## config.mk

```make
export PLATFORM = asap7
export DESIGN_NAME = row_formatter
export DESIGN_NICKNAME = d
export VERILOG_FILES = /design/src/rtl/row_formatter.sv
export SDC_FILE = /design/constraint.sdc
export NUM_CORES = 1
export LEC_CHECK = 0
export ABC_AREA = 1
export BUFFER_PORTS_ARGS = -buffer_cell BUFx4_ASAP7_75t_R
export CORE_MARGIN = 2.5
export CORE_UTILIZATION = 30
export CORNER = TC
export DETAILED_ROUTE_END_ITERATION = 16
export REMOVE_ABC_BUFFERS = 1
export SLEW_MARGIN = 40
export SYNTH_ARGS = -nofsm -noshare
export SYNTH_HDL_FRONTEND = slang
export SYNTH_SLANG_ARGS = --single-unit
```

## constraint.sdc

```tcl
# times in ps, capacitances in fF
create_clock -name clk -period 430 [get_ports clk]
set_input_delay 21.5 -clock clk [delete_from_list [all_inputs] [get_ports clk]]
set_output_delay 21.5 -clock clk [all_outputs]
set_load 0.5 [all_outputs]
```

## src/rtl/row_formatter.sv

```systemverilog
// Streams a word of NUM_FIELDS x FIELD_W bit fields as one ASCII text row:
// binary digits MSB first, ' ' between fields, '\n' after the last field.
module row_formatter #(
    parameter int NUM_FIELDS = 3,
    parameter int FIELD_W    = 4
) (
    input  logic                             clk,
    input  logic                             rst,
    input  logic                             in_valid,
    output logic                             in_ready,
    input  logic [NUM_FIELDS*FIELD_W-1:0]    in_data,
    output logic                             out_valid,
    input  logic                             out_ready,
    output logic [7:0]                       out_byte,
    output logic                             out_last,
    output logic                             busy,
    output logic [15:0]                      row_count
);

    localparam int TOTAL_W = NUM_FIELDS * FIELD_W;
    localparam int FIDX_W  = (NUM_FIELDS > 1) ? $clog2(NUM_FIELDS) : 1;
    localparam int BIDX_W  = $clog2(FIELD_W + 1);

    localparam logic [FIDX_W-1:0] LAST_FIELD = FIDX_W'(NUM_FIELDS - 1);
    localparam logic [BIDX_W-1:0] SEP_SLOT   = BIDX_W'(FIELD_W);

    localparam logic [7:0] CH_0  = 8'h30;
    localparam logic [7:0] CH_1  = 8'h31;
    localparam logic [7:0] CH_SP = 8'h20;
    localparam logic [7:0] CH_NL = 8'h0A;

    typedef enum logic {IDLE, EMIT} state_t;

    state_t              state_q, state_d;
    logic [TOTAL_W-1:0]  data_q, data_d;
    logic [FIDX_W-1:0]   field_q, field_d;
    logic [BIDX_W-1:0]   bit_idx_q, bit_idx_d;
    logic [7:0]          byte_d;
    logic                last_d;
    logic [15:0]         count_d;
    logic                fire, done, accept;

    assign out_valid = (state_q == EMIT);
    assign busy      = (state_q == EMIT);
    assign fire      = out_valid && out_ready;
    assign done      = fire && out_last;
    assign in_ready  = !rst && ((state_q == IDLE) || done);
    assign accept    = in_valid && in_ready;

    // data_q is a shift register: its MSB is always the next bit character
    // still to be emitted, so the current character is never re-indexed.
    always_comb begin
        // NOTE: every signal gets a default first so no latch is inferred.
        state_d   = state_q;
        data_d    = data_q;
        field_d   = field_q;
        bit_idx_d = bit_idx_q;
        byte_d    = out_byte;
        last_d    = out_last;
        count_d   = row_count;

        if (done) begin
            count_d = row_count + 16'd1;
            state_d = IDLE;
            byte_d  = 8'h00;
            last_d  = 1'b0;
        end else if (fire) begin
            if (bit_idx_q == SEP_SLOT) begin
                field_d   = field_q + FIDX_W'(1);
                bit_idx_d = '0;
            end else begin
                bit_idx_d = bit_idx_q + BIDX_W'(1);
            end

            if (bit_idx_d == SEP_SLOT) begin
                last_d = (field_d == LAST_FIELD);
                byte_d = last_d ? CH_NL : CH_SP;
            end else begin
                byte_d = data_q[TOTAL_W-1] ? CH_1 : CH_0;
                data_d = data_q << 1;
            end
        end

        // Acceptance overrides completion so back-to-back rows have no bubble.
        if (accept) begin
            state_d   = EMIT;
            data_d    = in_data << 1;
            field_d   = '0;
            bit_idx_d = '0;
            byte_d    = in_data[TOTAL_W-1] ? CH_1 : CH_0;
            last_d    = 1'b0;
        end
    end

    // NOTE: sequential state uses non-blocking assignments only.
    always_ff @(posedge clk or posedge rst) begin
        if (rst) begin
            state_q   <= IDLE;
            data_q    <= '0;
            field_q   <= '0;
            bit_idx_q <= '0;
            out_byte  <= 8'h00;
            out_last  <= 1'b0;
            row_count <= 16'h0000;
        end else begin
            state_q   <= state_d;
            data_q    <= data_d;
            field_q   <= field_d;
            bit_idx_q <= bit_idx_d;
            out_byte  <= byte_d;
            out_last  <= last_d;
            row_count <= count_d;
        end
    end

endmodule
```

==> qor.txt, run 1 <==
outcome = completed
CTS tree = built
Yosys warnings = 1
I/O Buffers = 40
DR WL/cell = 1.55 um
Crit Path Class = reg2reg
initial DRC count = 55
Post-Syn Instances = 219
worst slew pin tran = 120 ps
I/O pins = 44
top cells by count, synth = DFFASRHQNx1, NOR2x1, INVx1, NAND2x1, XOR2x2
LEAKAGE = 30.4 nW
Setup WS pre-CTS = 126 ps
global-route wire length before repair = 941 um
cell family with most CP delay = buffers and inverters
Hold WC Path Type = in2reg
Final Setup Violations = 0
WP data arrival = 325 ps
routability cong. = 0.537
Max Slew Vio Count = 0
r2r startpoint = out_last
Seq/Total Area, Yosys = 45.8%
fmax = 3440 MHz
VDD IR-drop max = 2780 uV
routed vias = 2,014
dominant synthesized flop cell = DFFASRHQNx1
MaxCap Viol Count = 0
crit path time final = 291 ps
drt drc = 0
Chip Width = 15.2 um
slowest stage cell, crit path = DFFASRHQNx1
final wirelength = 580 um
RSZ-0062 raised after global routing = false
Worst Setup End Kind = register
GRT Util Overall = 3.16%
PwrDens = 9160 mW/mm2
Setup WS post-layout = 139 ps
Sink Count = 38
vias in the first global route = 1,857
chip height = 15.2 um
synthesized area = 31.4 um2
PnR Total Power = 0.364 mW
clock buffer depth = 2
Setup TNS Final = 0 ps
Max stage delay on crit path = 72 ps
largest net degree at the start of global routing = 40
Clk Latency, worst-skew pair = 54 ps
ys async rst share = 100%
Finished Cell Area = 39.7 um2
post-synth top area share = 45.8%
post-synth cell types = 27
HP Start = out_ready
Core Footprint = 101 um2
cells taking the most area after synthesis = DFFASRHQNx1, NOR2x1, XOR2x2
cell taking the most area after synthesis = DFFASRHQNx1
clock skew = 5.89 ps
NumNets Final = 317
Initial Util = 31.0%
Area Overhead vs Synth = 26.4%
FF+latch count, synth = 38
n_diodes = 0
DP HPWL = 472 um
share of layout cells above drive strength 1 = 30.6%
Setup crit start = out_last
DIE AREA = 232 um2
final worst path period share = 67.6%
drt pass-1 iters = 4
crit-path max FO = 25
root buffer cell = BUFx2
Final Hold Vio Count = 0
standard-cell rows = 37
total CTS buffers = 5
Overflow after GRT = 0
Critical Path RT = 464 ps
Buf/Inv on CP = 3
clock slew at reported path FFs = 37 ps
CP Launch Type = register
Slew HR = 62.5%
vias per std cell = 5.37
CTS H-tree depth = 2
CP Cell Sequence = INVx3 -> AO21x2 -> NAND3x2 -> BUFx3 -> AND2x2 -> INVx1 -> OAI21x1
Area after DPL = 38.8 um2
Avg Cell Area, Syn = 0.144 um2
antenna-violating nets left = 0
[state kept, by name, summed over array words and instances (netlist names)]
name / count
bit_idx_q: 3
busy: 1
data_q: 11
field_q: 2
out_byte: 4
out_last: 1
row_count: 16
[report_power, final]
| part | internal (mW) | leakage, nW | switching (mW) |
|---|---|---|---|
| registers | 0.123 | 6.21 | 0.0242 |
| clock network | 0.0142 | 0.546 | 0.0360 |
| logic | 0.0831 | 23.7 | 0.0838 |
[placed cells by master, fill, tap and decap left out, types with 4 or more instances in the layout]
cell type / instances
DFFASRHQNx1: 38
INVx1: 28
AO21x1: 5
XOR2x2: 14
AO21x2: 10
AOI21x1: 12
TIEHIx1: 38
AND2x2: 6
NAND2x1: 18
AND3x1: 6
NOR2x1: 38
NAND3x1: 4
OAI21x1: 8
BUFx4: 40
BUFx2: 7
[worst register-to-register path: cells and delay by family, from the launching register on]
kind,cells,stage delay (ps)
compound gates,2,51
flops,1,72
buf+inv,3,85
simple gates,2,64
[cell type report]
cell class | instances | area (um2)
fill | 515 | 61.7
tie | 41 | 1.79
inverter | 33 | 1.55
multi-input combinational | 136 | 14.6
timing repair buffer | 46 | 4.67
clock buffer | 5 | 0.365
clock inverter | 2 | 0.175
sequential | 38 | 14.4
tap | 74 | 2.16
[final timing paths]
kind | depth (start not counted) | slack, ps | endpoint
max | 7 | 139 | bit_idx_q[0]
min reg2reg | 1 | 61 | bit_idx_q[0]
max in group asynchronous | 3 | 369 | data_q[1]
min in group asynchronous | 3 | 20 | field_q[1]
max reg2reg | 7 | 139 | bit_idx_q[0]
min | 3 | 2 | busy
[cell families (layout without fill, tap and decap cells)]
logic type | after synthesis | in the layout | synth area share, %
buffers and inverters | 43 | 86 | 7.33
XOR/XNOR | 14 | 14 | 7.14
AND/OR/NAND/NOR | 82 | 82 | 25.4
other | 2 | 41 | 0.278
AO/OA/AOI/OAI | 40 | 40 | 14.1
flip-flops | 38 | 38 | 45.8
[metal layers]
metal / routed length (um) / track usage, % / part of all wire [%] / vias up
M1: - / - / - / 796
M7: 0 / 0 / 0 / -
M3: 254 / 5.61 / 44 / 97
M6: 0 / 0 / 0 / 0
M5: 35 / 1.48 / 6.0 / 0
M4: 52 / 1.45 / 9.0 / 30
M2: 237 / 7.02 / 41 / 1091
[timing repair]
| item | 4_1_cts | 5_1_grt |
|---|---|---|
| endpoints found under the hold margin | 2 | 0 |
| hold buffers | 2 | 0 |
| endpoints found under the setup margin | 0 | 0 |
| resized for setup | 0 | 0 |
| setup buffers | 0 | 0 |
[metrics by stage]
stage	hold WS, ps	util, %	std cells
floorplan	27.6	-	248
global placement	53.3	38.3	364
detailed placement	53.8	38.3	364
CTS	1.36	38.9	373
global route	0.805	39.2	375
finish	1.60	39.2	375
No activity file was read; power rests on OpenSTA's default activity.
==> run 2: changes to the inputs <==
==> constraint.sdc (replaced) <==
# times in ps, capacitances in fF
create_clock -name clk -period 280 [get_ports clk]
set_input_delay 14 -clock clk [delete_from_list [all_inputs] [get_ports clk]]
set_output_delay 14 -clock clk [all_outputs]
set_load 0.5 [all_outputs]
==> qor.txt, run 2 (same netlist as run 1, synthesis figures left out) <==
Biggest register = row_count
global-route wire length before repair = 983 um (+4.5%)
CTS H-tree depth = 2 (unchanged)
RSZ-0062 raised after global routing = false
Crit Path Class = reg2reg
total CTS buffers = 5 (unchanged)
most frequent cells in the layout = BUFx4, NOR2x1, DFFASRHQNx1, TIEHIx1, INVx1
Hold WC Path Type = in2reg
worst slew pin tran = 122 ps (+2.27 ps)
Placed Cells = 369 (+1.4%)
Critical Path RT = 317 ps (-147 ps)
vias in the first global route = 1,903 (+2.5%)
drt drc = 0 (unchanged)
routability cong. = 0.546 (+1.8%)
vias per std cell = 5.32 (-0.94%)
non-filler cells, final = 387 (+3.2%)
WP data arrival = 300 ps (-25 ps)
final wirelength = 612 um (+5.5%)
Final Setup Violations = 0 (unchanged)
VDD IR-drop max = 4080 uV (+47%)
largest net degree at the start of global routing = 40 (unchanged)
Largest regs = row_count (16), data_q (11), out_byte (4)
DIE AREA = 232 um2 (unchanged)
Initial Util = 31.0% (unchanged)
CP Launch Type = register
Chip Width = 15.2 um (unchanged)
crit path time final = 262 ps (-28.3 ps)
area of the multi-input gates = 14.6 um2 (unchanged)
GRT Util Overall = 3.29% (+0.13 points)
M2 Wirelength = 257 um (+8.4%)
standard-cell rows = 37 (unchanged)
antenna-violating nets left = 0 (unchanged)
root buffer cell = BUFx2
clock buffer depth = 2 (unchanged)
crit-path max FO = 4 (-84%)
Worst Setup End Kind = register
I/O Buffers = 40 (unchanged)
fill count = 536 (+4.1%)
DP HPWL = 487 um (+3.1%)
chip height = 15.2 um (unchanged)
most common cell after layout, fill and taps aside = BUFx4
Area Overhead vs Synth = 30.0%
Hold Worst Slack = 2.48 ps (+0.882 ps)
Slew HR = 61.8% (-0.71 points)
n_diodes = 0 (unchanged)
clock skew = 5.37 ps (-0.516 ps)
CTS tree = built
Setup WS pre-CTS = 17.4 ps (-109 ps)
Max Slew Vio Count = 0 (unchanged)
PwrDens = 14,300 mW/mm2 (+57%)
Final Hold Vio Count = 0 (unchanged)
clock slew at reported path FFs = 36 ps (about the same)
Sink Count = 38 (unchanged)
Core Footprint = 101 um2 (unchanged)
LEAKAGE = 32.0 nW (+5.3%)
drt pass-1 iters = 2 (-2)
final worst path period share = 93.7% (+26 points)
Clk Latency, worst-skew pair = 53 ps (about the same)
initial DRC count = 60 (+9.1%)
MaxCap Viol Count = 0 (unchanged)
Setup WS post-layout = 17.6 ps (-122 ps)
routed vias = 2,059 (+2.2%)
share of layout cells above drive strength 1 = 33.2% (+2.7 points)
NumNets Final = 328 (+3.5%)
max FFs per register = 16 (unchanged)
M3 wire length = 269 um (+5.9%)
I/O pins = 44 (unchanged)
fmax = 3810 MHz (+11%)
outcome = completed
DR WL/cell = 1.58 um (+2.2%)
Overflow after GRT = 0 (unchanged)
final core occ = 40.3% (+1.1 points)
Reg area = 14.4 um2 (unchanged)
WL M4 = 59 um (+13%)
==> run 2: cell types whose count changed in the layout (fill, tap and decap cells not counted), sizes merged <==
cell  change
BUF      +14
INV       -2
==> run 2: layout make-up <==
class,count,share of cell area [%]
Inverter,33,3.78
Tie cell,41,4.39
Sequential cell,38,35.2
Clock buffer,8,2.00
Multi-Input combinational cell,136,35.8
Timing Repair Buffer,57,13.5
Tap cell,74,5.28
==> run 2: what timing repair did <==
action	4_1_cts	5_1_grt
resized for setup	0	1
hold buffers	4	6
endpoints found under the setup margin	0	7
hold endpoints to repair	3	6
setup buffers	0	0
==> run 2: per-stage QoR <==
step / area, um2 / TNS, ps / total power [mW]
after global routing: 40.9 / 0 / 0.614
after detailed placement: 39.3 / 0 / 0.491
after global placement: 39.3 / 0 / 0.489
after floorplan: 32.4 / -2325 / 0.419
final: 40.9 / 0 / 0.586
after CTS: 40.4 / 0 / 0.592
==> run 2: where the power goes <==
group	total (mW)	internal [mW]	switching, mW
sequential	0.225	0.189	0.0361
combinational	0.260	0.130	0.130
clock	0.101	0.0485	0.0528
total	0.586	0.367	0.219
==> run 2: final timing paths <==
kind	cells after the start	startpoint	slack, ps	endpoint
max	7	row_count[5]	18	row_count[13]
min reg2reg	1	bit_idx_q[0]	61	bit_idx_q[0]
min	4	in_data[2]	2	data_q[3]
max reg2reg	7	row_count[5]	18	row_count[13]
max in group asynchronous	3	rst	223	bit_idx_q[0]
min in group asynchronous	3	rst	14	busy
==> run 2: per-layer routing <==
metal	track usage [%]	share of wire (%)
M2	7.36	42
M3	5.92	44
M4	1.74	9.6
M5	1.16	4.1
M6	0	0
M7	0	0
==> run 2: critical path: stages (launching register included) <==
cell	delay, ps
DFFASRHQNx1	79
NOR2x1	35
NAND3x1	22
NOR2x1	20
NAND3x1	21
NOR2x1	26
AND2x2	30
NOR2x1	11
==> run 3: changes to the inputs <==
--- a/config.mk
+++ b/config.mk
@@ -5,7 +5,7 @@
 export SDC_FILE = /design/constraint.sdc
 export NUM_CORES = 1
 export LEC_CHECK = 0
-export ABC_AREA = 1
+export ABC_AREA = 0
 export BUFFER_PORTS_ARGS = -buffer_cell BUFx4_ASAP7_75t_R
 export CORE_MARGIN = 2.5
 export CORE_UTILIZATION = 30
==> qor.txt, run 3 <==
Yosys warnings = 1 (unchanged)
Initial Util = 31.6% (+0.61 points)
CP Launch Type = register
Pint = 0.381 mW (+3.7%)
PwrDens = 14,900 mW/mm2 (+3.6%)
ys async rst share = 100% (unchanged)
clock share of power = 15.2% (-2.1 points)
n_diodes = 0 (unchanged)
clock skew = 5.92 ps (+0.545 ps)
Crit Path Class = reg2out
share of layout cells above drive strength 1 = 34.2% (+1.0 points)
Seq/Total Area, Yosys = 49.1% (+3.3 points)
VDD IR-drop max = 3250 uV (-20%)
drt pass-1 iters = 2 (unchanged)
Area after DPL = 37.1 um2 (-5.6%)
clock slew at reported path FFs = 39 ps (+2 ps)
FF+latch count, synth = 38 (unchanged)
routed vias = 2,070 (+0.53%)
Avg Cell Area, Syn = 0.151 um2 (+4.9%)
max FFs per register = 16 (unchanged)
fmax = 3750 MHz (-1.5%)
DIE AREA = 222 um2 (-4.5%)
Overflow after GRT = 0 (unchanged)
most common cell after layout, fill and taps aside = INVx1
root buffer cell = BUFx2
Core Footprint = 92.9 um2 (-8.4%)
NumNets Final = 313 (-4.6%)
largest net degree at the start of global routing = 39 (-2.5%)
Finished Cell Area = 39.2 um2 (-4.1%)
WP data arrival = 253 ps (-47 ps)
clock buffer depth = 2 (unchanged)
post-synth top area share = 49.1% (+3.3 points)
Logic pwr share = 41.3% (-3.1 points)
chip height = 14.9 um (-2.3%)
total CTS buffers = 5 (unchanged)
Area Overhead vs Synth = 33.5%
cell taking the most area after synthesis = DFFASRHQNx1
drt drc = 0 (unchanged)
I/O pins = 44 (unchanged)
Worst Setup End Kind = output port
vias per std cell = 5.63 (+5.7%)
crit-path max FO = 14 (+10)
Hold WC Path Type = in2reg
top cells by count, synth = INVx1, DFFASRHQNx1, OR3x1, AND4x1, AOI221x1
Max Slew Vio Count = 0 (unchanged)
M2 Wirelength = 242 um (-5.8%)
Post-Syn Instances = 195 (-11%)
Slew HR = 63.6% (+1.8 points)
Sink Count = 38 (unchanged)
synthesized area = 29.4 um2 (-6.6%)
crit path time final = 267 ps (+4.07 ps)
initial DRC count = 63 (+5.0%)
DP HPWL = 471 um (-3.3%)
Clk Latency, worst-skew pair = 54 ps (about the same)
CTS H-tree depth = 2 (unchanged)
outcome = completed
Final Hold Vio Count = 0 (unchanged)
Final Setup Violations = 0 (unchanged)
I/O Buffers = 40 (unchanged)
standard-cell rows = 35 (-5.4%)
GRT Util Overall = 3.37% (+0.075 points)
Setup WS post-layout = 13.5 ps (-4.07 ps)
Chip Width = 14.9 um (-2.3%)
Biggest register = row_count
routability cong. = 0.536 (-1.9%)
Setup WS pre-CTS = 8.20 ps (-9.20 ps)
switching component of the power = 0.202 mW (-7.8%)
Largest regs = row_count (16), data_q (11), out_byte (4)
antenna-violating nets left = 0 (unchanged)
sw frac = 34.7% (-2.7 points)
fill count = 486 (-9.3%)
most frequent cells in the layout = INVx1, BUFx4, DFFASRHQNx1, TIEHIx1, BUFx2
DR WL/cell = 1.67 um (+5.9%)
dominant synthesized flop cell = DFFASRHQNx1
vias in the first global route = 1,954 (+2.7%)
most frequent cell after synthesis = INVx1
worst slew pin tran = 116 ps (-5.85 ps)
global-route wire length before repair = 983 um (unchanged)
post-CTS setup buffer count = 0 (unchanged)
LEAKAGE = 25.8 nW (-20%)
final worst path period share = 95.2% (+1.5 points)
Critical Path RT = 266 ps (-51 ps)
RSZ-0062 raised after global routing = false
WL M4 = 80 um (+36%)
MaxCap Viol Count = 0 (unchanged)
M3 wire length = 267 um (-0.74%)
Seq pwr share = 43.4% (+5.0 points)
final wirelength = 616 um (+0.65%)
CTS tree = built
post-synth cell types = 30 (+11%)
cells taking the most area after synthesis = DFFASRHQNx1, AOI221x1, INVx1
-- run 3: cell count changes after synthesis, moves of 7 or more --
cell      before  now
XNOR2x2        0    7
NAND2x1       18    2
OR3x1          3   15
OR4x1          2    9
NOR2x1        38    1
AOI221x1       0   10
INVx1         28   41
AOI21x1       12    3
XOR2x2        14    0
AND4x1         0   11
AO21x2        10    0
-- run 3: path summary, 6_finish.rpt --
path / start / endpoint / slack (ps) / depth (start not counted)
worst max-delay path: out_last / in_ready / 13 / 5
worst min-delay path: in_data[6] / data_q[7] / 1 / 4
worst max register to register: busy / row_count[13] / 17 / 4
worst min register to register: out_byte[4] / out_byte[4] / 55 / 1
max in group asynchronous: rst / bit_idx_q[1] / 234 / 3
min in group asynchronous: rst / busy / 8 / 3
-- run 3: cell families (layout without fill, tap and decap cells) --
family,count (synthesis),count (layout),synth area share [%]
compound gates,32,32,16.0
xor+xnor,12,12,6.81
buf+inv,53,117,9.39
flops,38,38,49.1
other cells,2,41,0.298
simple gates,58,58,18.4
-- run 3: layer usage --
metal | vias to the layer above | global-route usage (%) | part of all wire [%]
M1 | 812 | - | -
M2 | 1142 | 7.25 | 39
M3 | 96 | 5.76 | 43
M4 | 20 | 2.40 | 13
M5 | 0 | 1.23 | 4.2
M6 | 0 | 0 | 0
M7 | - | 0 | 0
-- run 3: power by group through the flow --
stage,registers [mW],clock network (mW),logic [mW]
finish,0.253,0.0888,0.241
global route,0.257,0.0941,0.257
CTS,0.253,0.0904,0.243
detailed placement,0.258,0,0.237
global placement,0.258,0,0.236
floorplan,0.258,0,0.154
-- run 3: through the flow --
step	hold WS [ps]	setup TNS, ps	instances	power [mW]	util (%)
CTS	0.0290	0	363	0.587	41.8
finish	1.28	0	368	0.583	42.2
global route	0.0878	0	368	0.608	42.2
floorplan	24.1	-41.0	223	0.412	-
global placement	49.7	0	341	0.494	39.9
detailed placement	49.9	0	341	0.496	39.9
-- run 3: critical path, cell delays in order (launching register included) --
cell,delay (ps)
DFFASRHQNx1,68
BUFx6f,27
INVx1,17
AO21x2,35
AND2x2,25
BUFx4,25
-- run 3: layout make-up --
class | count | area [um2] | share of cell area, %
Multi-Input combinational cell | 102 | 12.1 | 31.0
Sequential cell | 38 | 14.4 | 36.8
Tap cell | 70 | 2.04 | 5.21
Timing Repair Buffer | 67 | 6.28 | 16.0
Inverter | 42 | 1.85 | 4.72
Clock inverter | 2 | 0.146 | 0.372
Tie cell | 41 | 1.79 | 4.58
Clock buffer | 6 | 0.539 | 1.38
-- run 3: what timing repair did --
| action | in CTS | in global routing |
|---|---|---|
| setup endpoints to repair | 0 | 3 |
| endpoints found under the hold margin | 12 | 5 |
| gates resized for setup | 0 | 2 |
| hold buffers | 14 | 5 |
